[src/rtl/clk_rst_seq.sv]
// Reset and clock-enable sequencer between the PLL and the core: waits for a
// stable lock, releases reset, divides clk into ce pulses and records why reset was re-entered.
module clk_rst_seq #(
  parameter int LOCK_CYCLES = 1024,
  parameter int RST_CYCLES  = 16,
  parameter int DIV         = 2
) (
  input  logic       clk,
  input  logic       rst,
  input  logic       locked,
  input  logic       soft_rst_req,
  output logic       sys_rst,
  output logic       ce,
  output logic       running,
  output logic [1:0] cause,
  output logic [7:0] lock_lost_cnt
);

  localparam int MAXC = (LOCK_CYCLES > RST_CYCLES) ? LOCK_CYCLES : RST_CYCLES;
  localparam int CW   = $clog2(MAXC) + 1;
  localparam int DW   = (DIV > 1) ? $clog2(DIV) : 1;

  localparam logic [CW-1:0] SETTLE_LAST = CW'(LOCK_CYCLES - 1);
  localparam logic [CW-1:0] HOLD_LAST   = CW'(RST_CYCLES - 1);
  localparam logic [DW-1:0] DIV_LAST    = DW'(DIV - 1);

  typedef enum logic [1:0] {
    WAIT_LOCK = 2'd0,
    SETTLE    = 2'd1,
    RUN       = 2'd2,
    SOFT_HOLD = 2'd3
  } state_e;

  typedef enum logic [1:0] {
    CAUSE_POR  = 2'b00,
    CAUSE_LOCK = 2'b01,
    CAUSE_SOFT = 2'b10
  } cause_e;

  state_e          state_q, state_d;
  cause_e          cause_q, cause_d;
  logic [CW-1:0]   cnt_q, cnt_d;
  logic [DW-1:0]   div_q, div_d;
  logic [7:0]      lost_q, lost_d;
  logic            sync1_q, locked_s_q;
  logic            sys_rst_q, ce_q, running_q;

  // NOTE: every variable gets a default before the case so no path leaves it
  // unassigned; otherwise synthesis infers a latch.
  always_comb begin
    state_d = state_q;
    cause_d = cause_q;
    lost_d  = lost_q;
    cnt_d   = cnt_q + CW'(1);

    case (state_q)
      WAIT_LOCK: begin
        cnt_d = '0;
        if (locked_s_q) state_d = SETTLE;
      end
      SETTLE: begin
        if (!locked_s_q)                state_d = WAIT_LOCK;
        else if (cnt_q == SETTLE_LAST)  state_d = RUN;
      end
      RUN: begin
        cnt_d = '0;
        // Lock loss outranks a simultaneous software request.
        if (!locked_s_q) begin
          state_d = WAIT_LOCK;
          cause_d = CAUSE_LOCK;
          lost_d  = (lost_q == 8'hFF) ? lost_q : lost_q + 8'd1;
        end else if (soft_rst_req) begin
          state_d = SOFT_HOLD;
          cause_d = CAUSE_SOFT;
        end
      end
      SOFT_HOLD: begin
        if (!locked_s_q) begin
          state_d = WAIT_LOCK;
          cause_d = CAUSE_LOCK;
          lost_d  = (lost_q == 8'hFF) ? lost_q : lost_q + 8'd1;
        end else if (cnt_q == HOLD_LAST) begin
          state_d = RUN;
        end
      end
      default: state_d = WAIT_LOCK;
    endcase

    if (state_d != state_q) cnt_d = '0;

    // The divider only advances while staying in RUN, so each RUN entry restarts it.
    div_d = '0;
    if (state_q == RUN && state_d == RUN)
      div_d = (div_q == DIV_LAST) ? '0 : div_q + DW'(1);
  end

  // NOTE: sequential state uses non-blocking assignments so all flops update
  // together from the values sampled at the edge.
  // NOTE: every flop here is reset, including the lock synchronizer, so the
  // sequence always restarts from a known WAIT_LOCK with no stale lock history.
  always_ff @(posedge clk or posedge rst) begin
    if (rst) begin
      sync1_q    <= 1'b0;
      locked_s_q <= 1'b0;
      state_q    <= WAIT_LOCK;
      cause_q    <= CAUSE_POR;
      cnt_q      <= '0;
      div_q      <= '0;
      lost_q     <= 8'd0;
      sys_rst_q  <= 1'b1;
      ce_q       <= 1'b0;
      running_q  <= 1'b0;
    end else begin
      sync1_q    <= locked;
      locked_s_q <= sync1_q;
      state_q    <= state_d;
      cause_q    <= cause_d;
      cnt_q      <= cnt_d;
      div_q      <= div_d;
      lost_q     <= lost_d;
      sys_rst_q  <= (state_d != RUN);
      running_q  <= (state_d == RUN);
      ce_q       <= (state_d == RUN) && (div_d == DIV_LAST);
    end
  end

  assign sys_rst       = sys_rst_q;
  assign ce            = ce_q;
  assign running       = running_q;
  assign cause         = cause_q;
  assign lock_lost_cnt = lost_q;

endmodule

[config.mk]
export PLATFORM = asap7
export DESIGN_NAME = clk_rst_seq
export DESIGN_NICKNAME = d
export VERILOG_FILES = /design/src/rtl/clk_rst_seq.sv
export SDC_FILE = /design/constraint.sdc
export NUM_CORES = 1
export LEC_CHECK = 0
export BUFFER_PORTS_ARGS = -buffer_cell BUFx2_ASAP7_75t_R
export CAP_MARGIN = 20
export CELL_PAD_IN_SITES_DETAIL_PLACEMENT = 1
export CELL_PAD_IN_SITES_GLOBAL_PLACEMENT = 1
export CORE_AREA = 1.2 1.2 7.9 8.1
export CORNER = TC
export DETAILED_ROUTE_END_ITERATION = 6
export DIE_AREA = 0 0 9.1 9.3
export PLACE_DENSITY = 0.88
export REMOVE_ABC_BUFFERS = 1
export SETUP_SLACK_MARGIN = 10.0
export SLEW_MARGIN = 20
export SYNTH_ARGS = -nofsm -noshare
export SYNTH_HDL_FRONTEND = slang
export SYNTH_SLANG_ARGS = --single-unit
[constraint.sdc]
# times in ps, capacitances in fF
create_clock -name clk -period 300 [get_ports clk]
set_clock_uncertainty 10 [all_clocks]
set_input_delay 60 -clock clk [delete_from_list [all_inputs] [get_ports clk]]
set_output_delay 60 -clock clk [all_outputs]
set_load 3 [all_outputs]
==> results.cfg, run 1 <==
[outcome]
run_status = finished clean

[clock_tree]
clk-insertion-delay-late_ps = 53
clockRootBuffer = BUFx2
clkSlewWorstSetupHoldPaths_ps = 47
cts_tree = built
cts_resized = 0
htreeDepth = 1
clockBufferDepth = 2
cts_sinks = 28
numCtsBuffers = 3

[timing]
slew_viol_final = 0
setup_tns_ps = 0
max_clock_freq_mhz = 3560
finalHoldViolations = 0
period_minus_slack_ps = 281
worst_pin_slew_ps = 82.9
finalWorstSetupSlack_ps = 18.9
rsz0062_at_grt = false
fin_crit_sh = 0.937
slew_headroom = 0.741
setup_viol = 0
holdWs_ps = 3.37

[route]
wire_per_inst_um = 1.62
num_vias = 1303
wl_m4_um = 18
dr_wl_m3_um = 208
drt-total-wl_um = 373
drc = 0
via_per_inst = 5.67
drt-m2-wl_um = 136
drt-initial-drc-count = 16
ant_nets = 0
first_pass_iters = 2

[power_and_ir_drop]
peakVddDrop_uv = 1540
p_per_area_nw_per_um2 = 5330
power_leakage_nw = 18.2

[die]
core_area_um2 = 44.8
dieHeight_um = 9.30
start_util = 0.456
die_area_um2 = 84.6
dieWidth_um = 9.10
io_pins = 17
num_rows = 25

[finish]
drive_above_1_share = 0.367
layout.cells.non_filler = 230
diodes = 0
final_util = 0.551
fillers = 311
area_delta_synth_final_pct = 20.9
final_nets = 185
final_cell_mix = 28 x DFFASRHQNx1, 28 x TIEHIx1, 21 x INVx1, 20 x BUFx2, 10 x AND3x2

[global_routing]
grt_pass1_wl_um = 609
grt_pass1_vias = 1349
grt_start_max_net_pins = 22
overflow = 0
grtUsageTotal = 0.0568

[logic_synthesis]
synth_cells = 131
syn_area_um2 = 20.4
avgSynthCellArea_um2 = 0.156
synth_cell_types = 28
yosysSeqAreaShare = 0.520
yosysWarnings = 1
yosys_register_bits = 28

[setup_path]
worst_r2r_endpoint = cnt_q[7]
cp-start-kind = flop
crit_chain = OR4x1, OR4x2, XOR2x2, AND3x2
rr_startpoint = cnt_q[2]
crit_fanout = 8
required_ps = 330
slowest_stage = DFFASRHQNx1
cp_top_family = simple AND/OR/NAND/NOR gates
cp.buffers_inverters = 0
cpPeakStageDelay_ps = 78
r2r_cells = 4
cp-end-kind = flop
critPathArrivalTime_ps = 312
crit_type = flop to flop
rrSetupSlack_ps = 19

[placement]
gp_congestion = 0.521
portBuffers = 16
place_ws_ps = 21.5
dp_hpwl_um = 297
place_inst = 225

[worst_hold_path]
min_path_type = input port to async pin

[flow_run]
max_cap_viol_count = 0
-- flip-flops by register name, summed over array words and instances, names as in the netlist --
signal,count
sys_rst,1
locked_s_q,1
lock_lost_cnt,8
cnt_q,11
cause,2
sync1_q,1
state_q,2
running,1
ce,1
-- cells by family (layout without fill, tap and decap cells) --
logic type             count (synthesis)  count (layout)  share of synthesized area
XOR/XNOR                              10              10                     0.0785
AO/OA/AOI/OAI                         19              19                      0.107
other                                  1              28                    0.00214
AND/OR/NAND/NOR                       47              47                      0.222
flip-flops                            28              28                      0.520
buffers and inverters                 26              48                     0.0707
-- how the worst max path moves through the flow --
stage                         from  slack, ps        end  cells past startpoint
after floorplan           cnt_q[0]         24   cnt_q[7]                      4
after global placement    cnt_q[2]         27   cnt_q[7]                      4
after detailed placement  cnt_q[2]         22   cnt_q[3]                      4
after CTS                 cnt_q[2]         19   cnt_q[7]                      4
after global routing      cnt_q[2]         12  cnt_q[10]                      4
final                     cnt_q[2]         19   cnt_q[7]                      4
-- final cells by class --
class                           count  area (um2)  share of cell area
Tie cell                           28        1.22              0.0496
Tap cell                           50        1.46              0.0590
Sequential cell                    28        10.6               0.430
Timing Repair Buffer               23        1.76              0.0714
Inverter                           21       0.919              0.0372
Clock buffer                        4       0.394              0.0159
Multi-Input combinational cell     76        8.33               0.337
-- worst register-to-register path: cells and delay by family (launching register included) --
kind          cells  stage delay [ps]
simple gates      3              147
xor+xnor          1               35
flops             1               78
-- metrics by stage --
stage,total power [mW],instance area [um2]
finish,0.132,24.7
detailed placement,0.0798,24.2
global route,0.137,24.7
floorplan,0.0770,21.1
global placement,0.0795,24.2
CTS,0.132,24.7
-- routing by layer --
metal | vias up | share of wire | global-route usage
M1 | 504 | - | -
M2 | 745 | 0.36 | 0.110
M3 | 42 | 0.56 | 0.130
M4 | 12 | 0.048 | 0.0150
M5 | 0 | 0.024 | 0.0169
M6 | 0 | 0 | 0
M7 | - | 0 | 0
-- cell usage after synthesis --
cell type / instances / share of area
AND2x2: 5 / 0.021
NOR2x1: 1 / 0.0043
AND3x2: 10 / 0.050
XOR2x2: 5 / 0.039
OR3x1: 6 / 0.026
BUFx6f: 2 / 0.014
OA21x2: 5 / 0.025
INVx1: 21 / 0.045
OR4x2: 2 / 0.011
OA211x2: 1 / 0.0057
OA22x2: 1 / 0.0071
AND4x1: 1 / 0.0050
BUFx2: 2 / 0.0071
XNOR2x2: 5 / 0.039
TIEHIx1: 1 / 0.0021
AND5x1: 2 / 0.011
OR4x1: 5 / 0.025
OR2x2: 3 / 0.013
DFFASRHQNx1: 28 / 0.52
OAI21x1: 4 / 0.023
OR3x2: 1 / 0.0050
BUFx3: 1 / 0.0043
OA31x2: 1 / 0.011
AND3x1: 2 / 0.0086
OR5x1: 2 / 0.011
NAND2x1: 7 / 0.030
AO21x1: 3 / 0.013
AOI21x1: 4 / 0.023
-- where the power goes --
part / total [mW] / internal [mW] / leakage (nW) / switching (mW)
registers: 0.0667 / 0.0655 / 4.20 / 0.00116
clock network: 0.0541 / 0.0216 / 0.443 / 0.0325
logic: 0.0109 / 0.00306 / 13.6 / 0.00780
total: 0.132 / 0.0902 / 18.2 / 0.0415
-- what timing repair did --
item	4_1_cts	5_1_grt
setup buffers	0	0
hold buffers	1	0
endpoints found under the hold margin	1	0
No activity file was read; power rests on OpenSTA's default activity.
==> run 2, diff against run 1 <==
--- a/config.mk
+++ b/config.mk
@@ -10,8 +10,8 @@
 export CELL_PAD_IN_SITES_DETAIL_PLACEMENT = 1
 export CELL_PAD_IN_SITES_GLOBAL_PLACEMENT = 1
-export CORE_AREA = 1.2 1.2 7.9 8.1
+export CORE_AREA = 1 1 7.7 7.9
 export CORNER = TC
 export DETAILED_ROUTE_END_ITERATION = 6
-export DIE_AREA = 0 0 9.1 9.3
+export DIE_AREA = 0 0 8.7 8.9
 export PLACE_DENSITY = 0.88
 export REMOVE_ABC_BUFFERS = 1
--- a/constraint.sdc
+++ b/constraint.sdc
@@ -4,3 +4,3 @@
 set_input_delay 60 -clock clk [delete_from_list [all_inputs] [get_ports clk]]
 set_output_delay 60 -clock clk [all_outputs]
-set_load 3 [all_outputs]
+set_load 0.5 [all_outputs]
==> run 2 against run 1 <==
Compared with the run above: total power shrank 0.63%; die area shrank 8.5%; final cell count is the same; critical path depth is the same; first-iteration DRC count shrank 31%; count of clock-buffer cells in the layout is the same; global-route usage grew 0.52 points; register-to-register slack is essentially flat.
==> results.cfg, run 2 (same netlist as run 1, synthesis figures left out) <==
[outcome]
run_status = finished clean

[global_routing]
grtUsageTotal = 0.0620
grt_pass1_vias = 1361
grt_start_max_net_pins = 17
grt_pass1_wl_um = 615
overflow = 0

[timing]
period_minus_slack_ps = 282
slew_viol_final = 0
slew_headroom = 0.639
worst_pin_slew_ps = 116
setup_tns_ps = 0
setup_viol = 0
finalHoldViolations = 0
fin_crit_sh = 0.940
max_clock_freq_mhz = 3550
rsz0062_at_grt = false

[die]
dieWidth_um = 8.70
core_area_um2 = 44.8
die_area_um2 = 77.4
io_pins = 17
num_rows = 25
dieHeight_um = 8.90
start_util = 0.456

[finish]
final_nets = 185
diodes = 0
largest-register = cnt_q
largest_reg_flops = 11
drive_above_1_share = 0.367
area_delta_synth_final_pct = 20.9
final_cell_mix = 28 x DFFASRHQNx1, 28 x TIEHIx1, 21 x INVx1, 20 x BUFx2, 10 x AND3x2

[setup_path]
cp-end-kind = flop
slowest_stage = DFFASRHQNx1
cp.buffers_inverters = 0
cpPeakStageDelay_ps = 77
required_ps = 343
crit_type = flop to flop
cp_top_family = simple AND/OR/NAND/NOR gates
cp-start-kind = flop
critPathArrivalTime_ps = 325
crit_chain = OR4x1, OR3x2, OA211x2, AND3x2
crit_fanout = 11

[placement]
gp_congestion = 0.515
portBuffers = 16
dp_hpwl_um = 294

[clock_tree]
cts_resized = 0
cts_tree = built
clkSlewWorstSetupHoldPaths_ps = 45
htreeDepth = 1
clk-insertion-delay-late_ps = 52
clockRootBuffer = BUFx2
numCtsBuffers = 3
cts_sinks = 28
clockBufferDepth = 2

[power_and_ir_drop]
peakVddDrop_uv = 1470
power_mw = 0.131
p_per_area_nw_per_um2 = 5300
power_leakage_nw = 18.2

[route]
drc = 0
drt-total-wl_um = 361
wire_per_inst_um = 1.57
via_per_inst = 5.60
num_vias = 1287
drt-initial-drc-count = 11
ant_nets = 0
first_pass_iters = 3

[flow_run]
max_cap_viol_count = 0

[worst_hold_path]
min_path_type = input port to flop
run 2: cell counts in the layout (fill, tap and decap cells not counted):
Identical to the previous run, type by type.
run 2: final timing paths:
kind                              end      from  depth (start not counted)  slack (ps)
min in group asynchronous    cause[0]       rst                          2          15
max in group asynchronous    cnt_q[7]       rst                          3         181
hold reg to reg            locked_s_q   sync1_q                          1          36
setup reg to reg             cnt_q[9]  cnt_q[2]                          4          18
setup / recovery             cnt_q[9]  cnt_q[2]                          4          18
hold / removal                sync1_q    locked                          2           6
run 2: what timing repair did:
item,CTS,global route
endpoints found under the hold margin,1,0
setup buffers,0,0
hold buffers,1,0
run 2: power by group:
part	leakage (nW)	switching [mW]	total [mW]	internal, mW
sequential	4.20	0.00113	0.0666	0.0655
clock	0.443	0.0317	0.0533	0.0216
combinational	13.6	0.00779	0.0109	0.00306
run 2: layer usage:
metal | wire, um | GRT usage
M2 | 133 | 0.126
M3 | 194 | 0.140
M4 | 21 | 0.0159
M5 | 12 | 0.0164
M6 | 0 | 0
M7 | 0 | 0
run 2: final cells by class:
class	count	area (um2)
fillers	321	20.1
flip-flops and latches	28	10.6
multi-input cells	76	8.33
repair buffers	23	1.76
well taps	50	1.46
tie cells	28	1.22
inverters	21	0.919
clock buffers	4	0.394
run 2: stage by stage:
stage	instances	hold WS (ps)	area (um2)	setup WS, ps	util
detailed placement	225	38.2	24.2	20.8	0.540
global route	230	2.31	24.7	11.3	0.551
finish	230	6.13	24.7	18.1	0.551
floorplan	153	36.6	21.1	23.6	-
CTS	230	5.27	24.7	18.1	0.551
global placement	225	37.2	24.2	27.2	0.540
==> run 3, diff against run 2 <==
- CORE_AREA: 1 1 7.7 7.9 -> 1 1 7.6 7.8
- CTS_BUF_LIST: not set -> BUFx8_ASAP7_75t_R
- DIE_AREA: 0 0 8.7 8.9 -> 0 0 8.6 8.8
- PLACE_DENSITY: 0.88 -> 0.9
==> run 3 against run 2 <==
Compared with the run above: die area fell by 2.3%; non-clock buffer count did not move; clock power is 31% higher; global-route usage fell by 0.087 points; first-iteration DRC count grew 120%; critical path type unchanged; critical endpoint is now cnt_q[8].
==> results.cfg, run 3 (same netlist as run 1, synthesis figures left out) <==
[power_and_ir_drop]
p_per_area_nw_per_um2 = 5940
seq_power_share = 0.452
p_switching_mw = 0.0428
power_mw = 0.148
power_frac_clock = 0.470
p_int_mw = 0.105
comb_power_share = 0.078
peakVddDrop_uv = 1910
sw_frac_of_total = 0.289
power_leakage_nw = 18.7

[setup_path]
critPathArrivalTime_ps = 313
cp.buffers_inverters = 0
cp-end-kind = flop
crit_type = flop to flop
cp-start-kind = flop
cp_top_family = simple AND/OR/NAND/NOR gates
crit_fanout = 11
slowest_stage = DFFASRHQNx1
required_ps = 333
crit_chain = OR4x1, OR3x2, OA211x2, AND3x2
cpPeakStageDelay_ps = 70

[clock_tree]
holdBufCountCts = 0
clockBufferDepth = 2
cts_setup_buffers = 0
htreeDepth = 1
cts_tree = built
numCtsBuffers = 3
clockRootBuffer = BUFx8
cts_resized = 0
clk-insertion-delay-late_ps = 47
cts_sinks = 28
clkSlewWorstSetupHoldPaths_ps = 19

[route]
drt-initial-drc-count = 24
first_pass_iters = 2
drc = 0
ant_nets = 0
drt-total-wl_um = 354
num_vias = 1299
wire_per_inst_um = 1.55
wl_m4_um = 16
via_per_inst = 5.70
drt-m2-wl_um = 130
dr_wl_m3_um = 197

[die]
dieWidth_um = 8.60
die_area_um2 = 75.7
start_util = 0.482
core_area_um2 = 42.3
dieHeight_um = 8.80
num_rows = 24
io_pins = 17

[finish]
fin_area_um2 = 24.9
largest_reg_flops = 11
area_delta_synth_final_pct = 22.0
final_util = 0.588
largest-register = cnt_q
final_cell_mix = 28 x DFFASRHQNx1, 28 x TIEHIx1, 21 x INVx1, 16 x BUFx2, 10 x AND3x2
seqCellArea_um2 = 10.6
final_nets = 185
drive_above_1_share = 0.367
diodes = 0
multi_input_area_um2 = 8.33
fillers = 307

[timing]
fin_crit_sh = 0.935
rsz0062_at_grt = false
max_clock_freq_mhz = 3570
finalWorstSetupSlack_ps = 19.6
setup_tns_ps = 0
slew_viol_final = 0
setup_viol = 0
finalHoldViolations = 0
worst_pin_slew_ps = 87.7
slew_headroom = 0.726
period_minus_slack_ps = 280

[global_routing]
overflow = 0
grtUsageTotal = 0.0611
grt_start_max_net_pins = 20
grt_pass1_wl_um = 600
grt_pass1_vias = 1354

[placement]
gp_congestion = 0.519
post_dp_cell_area_um2 = 24.3
place_ws_ps = 23.0
portBuffers = 16
dp_hpwl_um = 282

[flow_run]
max_cap_viol_count = 0

[worst_hold_path]
min_path_type = input port to flop

[outcome]
run_status = finished clean
==> run 3: cell types whose count changed in the layout (fill, tap and decap cells not counted) <==
| cell | change |
|---|---|
| INVx3 | +1 |
| BUFx2 | -4 |
| BUFx8 | +2 |
| BUFx6f | +1 |
==> run 3: worst register-to-register path: cells and delay by family, from the launching register on <==
kind / cells / stage delay, ps
and+or+nand+nor: 3 / 146
DFF: 1 / 70
AOI/OAI and AO/OA: 1 / 50
==> run 3: stage by stage <==
step | cells | hold WS, ps
CTS | 228 | 3.21
finish | 228 | 3.05
global route | 228 | 1.87
floorplan | 153 | 36.6
global placement | 224 | 36.9
detailed placement | 224 | 38.7
==> run 3: layout make-up <==
cell class,count,share of cell area
tie cells,28,0.0492
multi-input cells,76,0.334
repair buffers,23,0.0737
clock buffers,3,0.0211
flip-flops and latches,28,0.426
inverters,21,0.0369
clock inverters,1,0.00293
well taps,48,0.0562
==> run 3: power groups by stage <==
stage,clock (mW),combinational (mW),sequential (mW)
after floorplan,0,0.00762,0.0694
after global placement,0,0.0112,0.0689
after detailed placement,0,0.0113,0.0689
after CTS,0.0704,0.0113,0.0670
after global routing,0.0745,0.0122,0.0670
final,0.0696,0.0115,0.0670
==> run 3: per-layer routing <==
metal	share of wire	GRT usage	vias up
M1	-	-	504
M2	0.37	0.128	728
M3	0.56	0.132	54
M4	0.045	0.0145	13
M5	0.028	0.0207	0
M6	0	0	0
M7	0	0	-
==> run 3: path summary, 6_finish.rpt <==
| kind | from | slack, ps | to | cells past startpoint |
|---|---|---|---|---|
| min | locked | 3 | sync1_q | 1 |
| min reg2reg | sync1_q | 38 | locked_s_q | 1 |
| max reg2reg | cnt_q[2] | 20 | cnt_q[8] | 4 |
| max in group asynchronous | rst | 177 | sys_rst | 3 |
| max | cnt_q[2] | 20 | cnt_q[8] | 4 |
| min in group asynchronous | rst | 19 | cnt_q[0] | 2 |
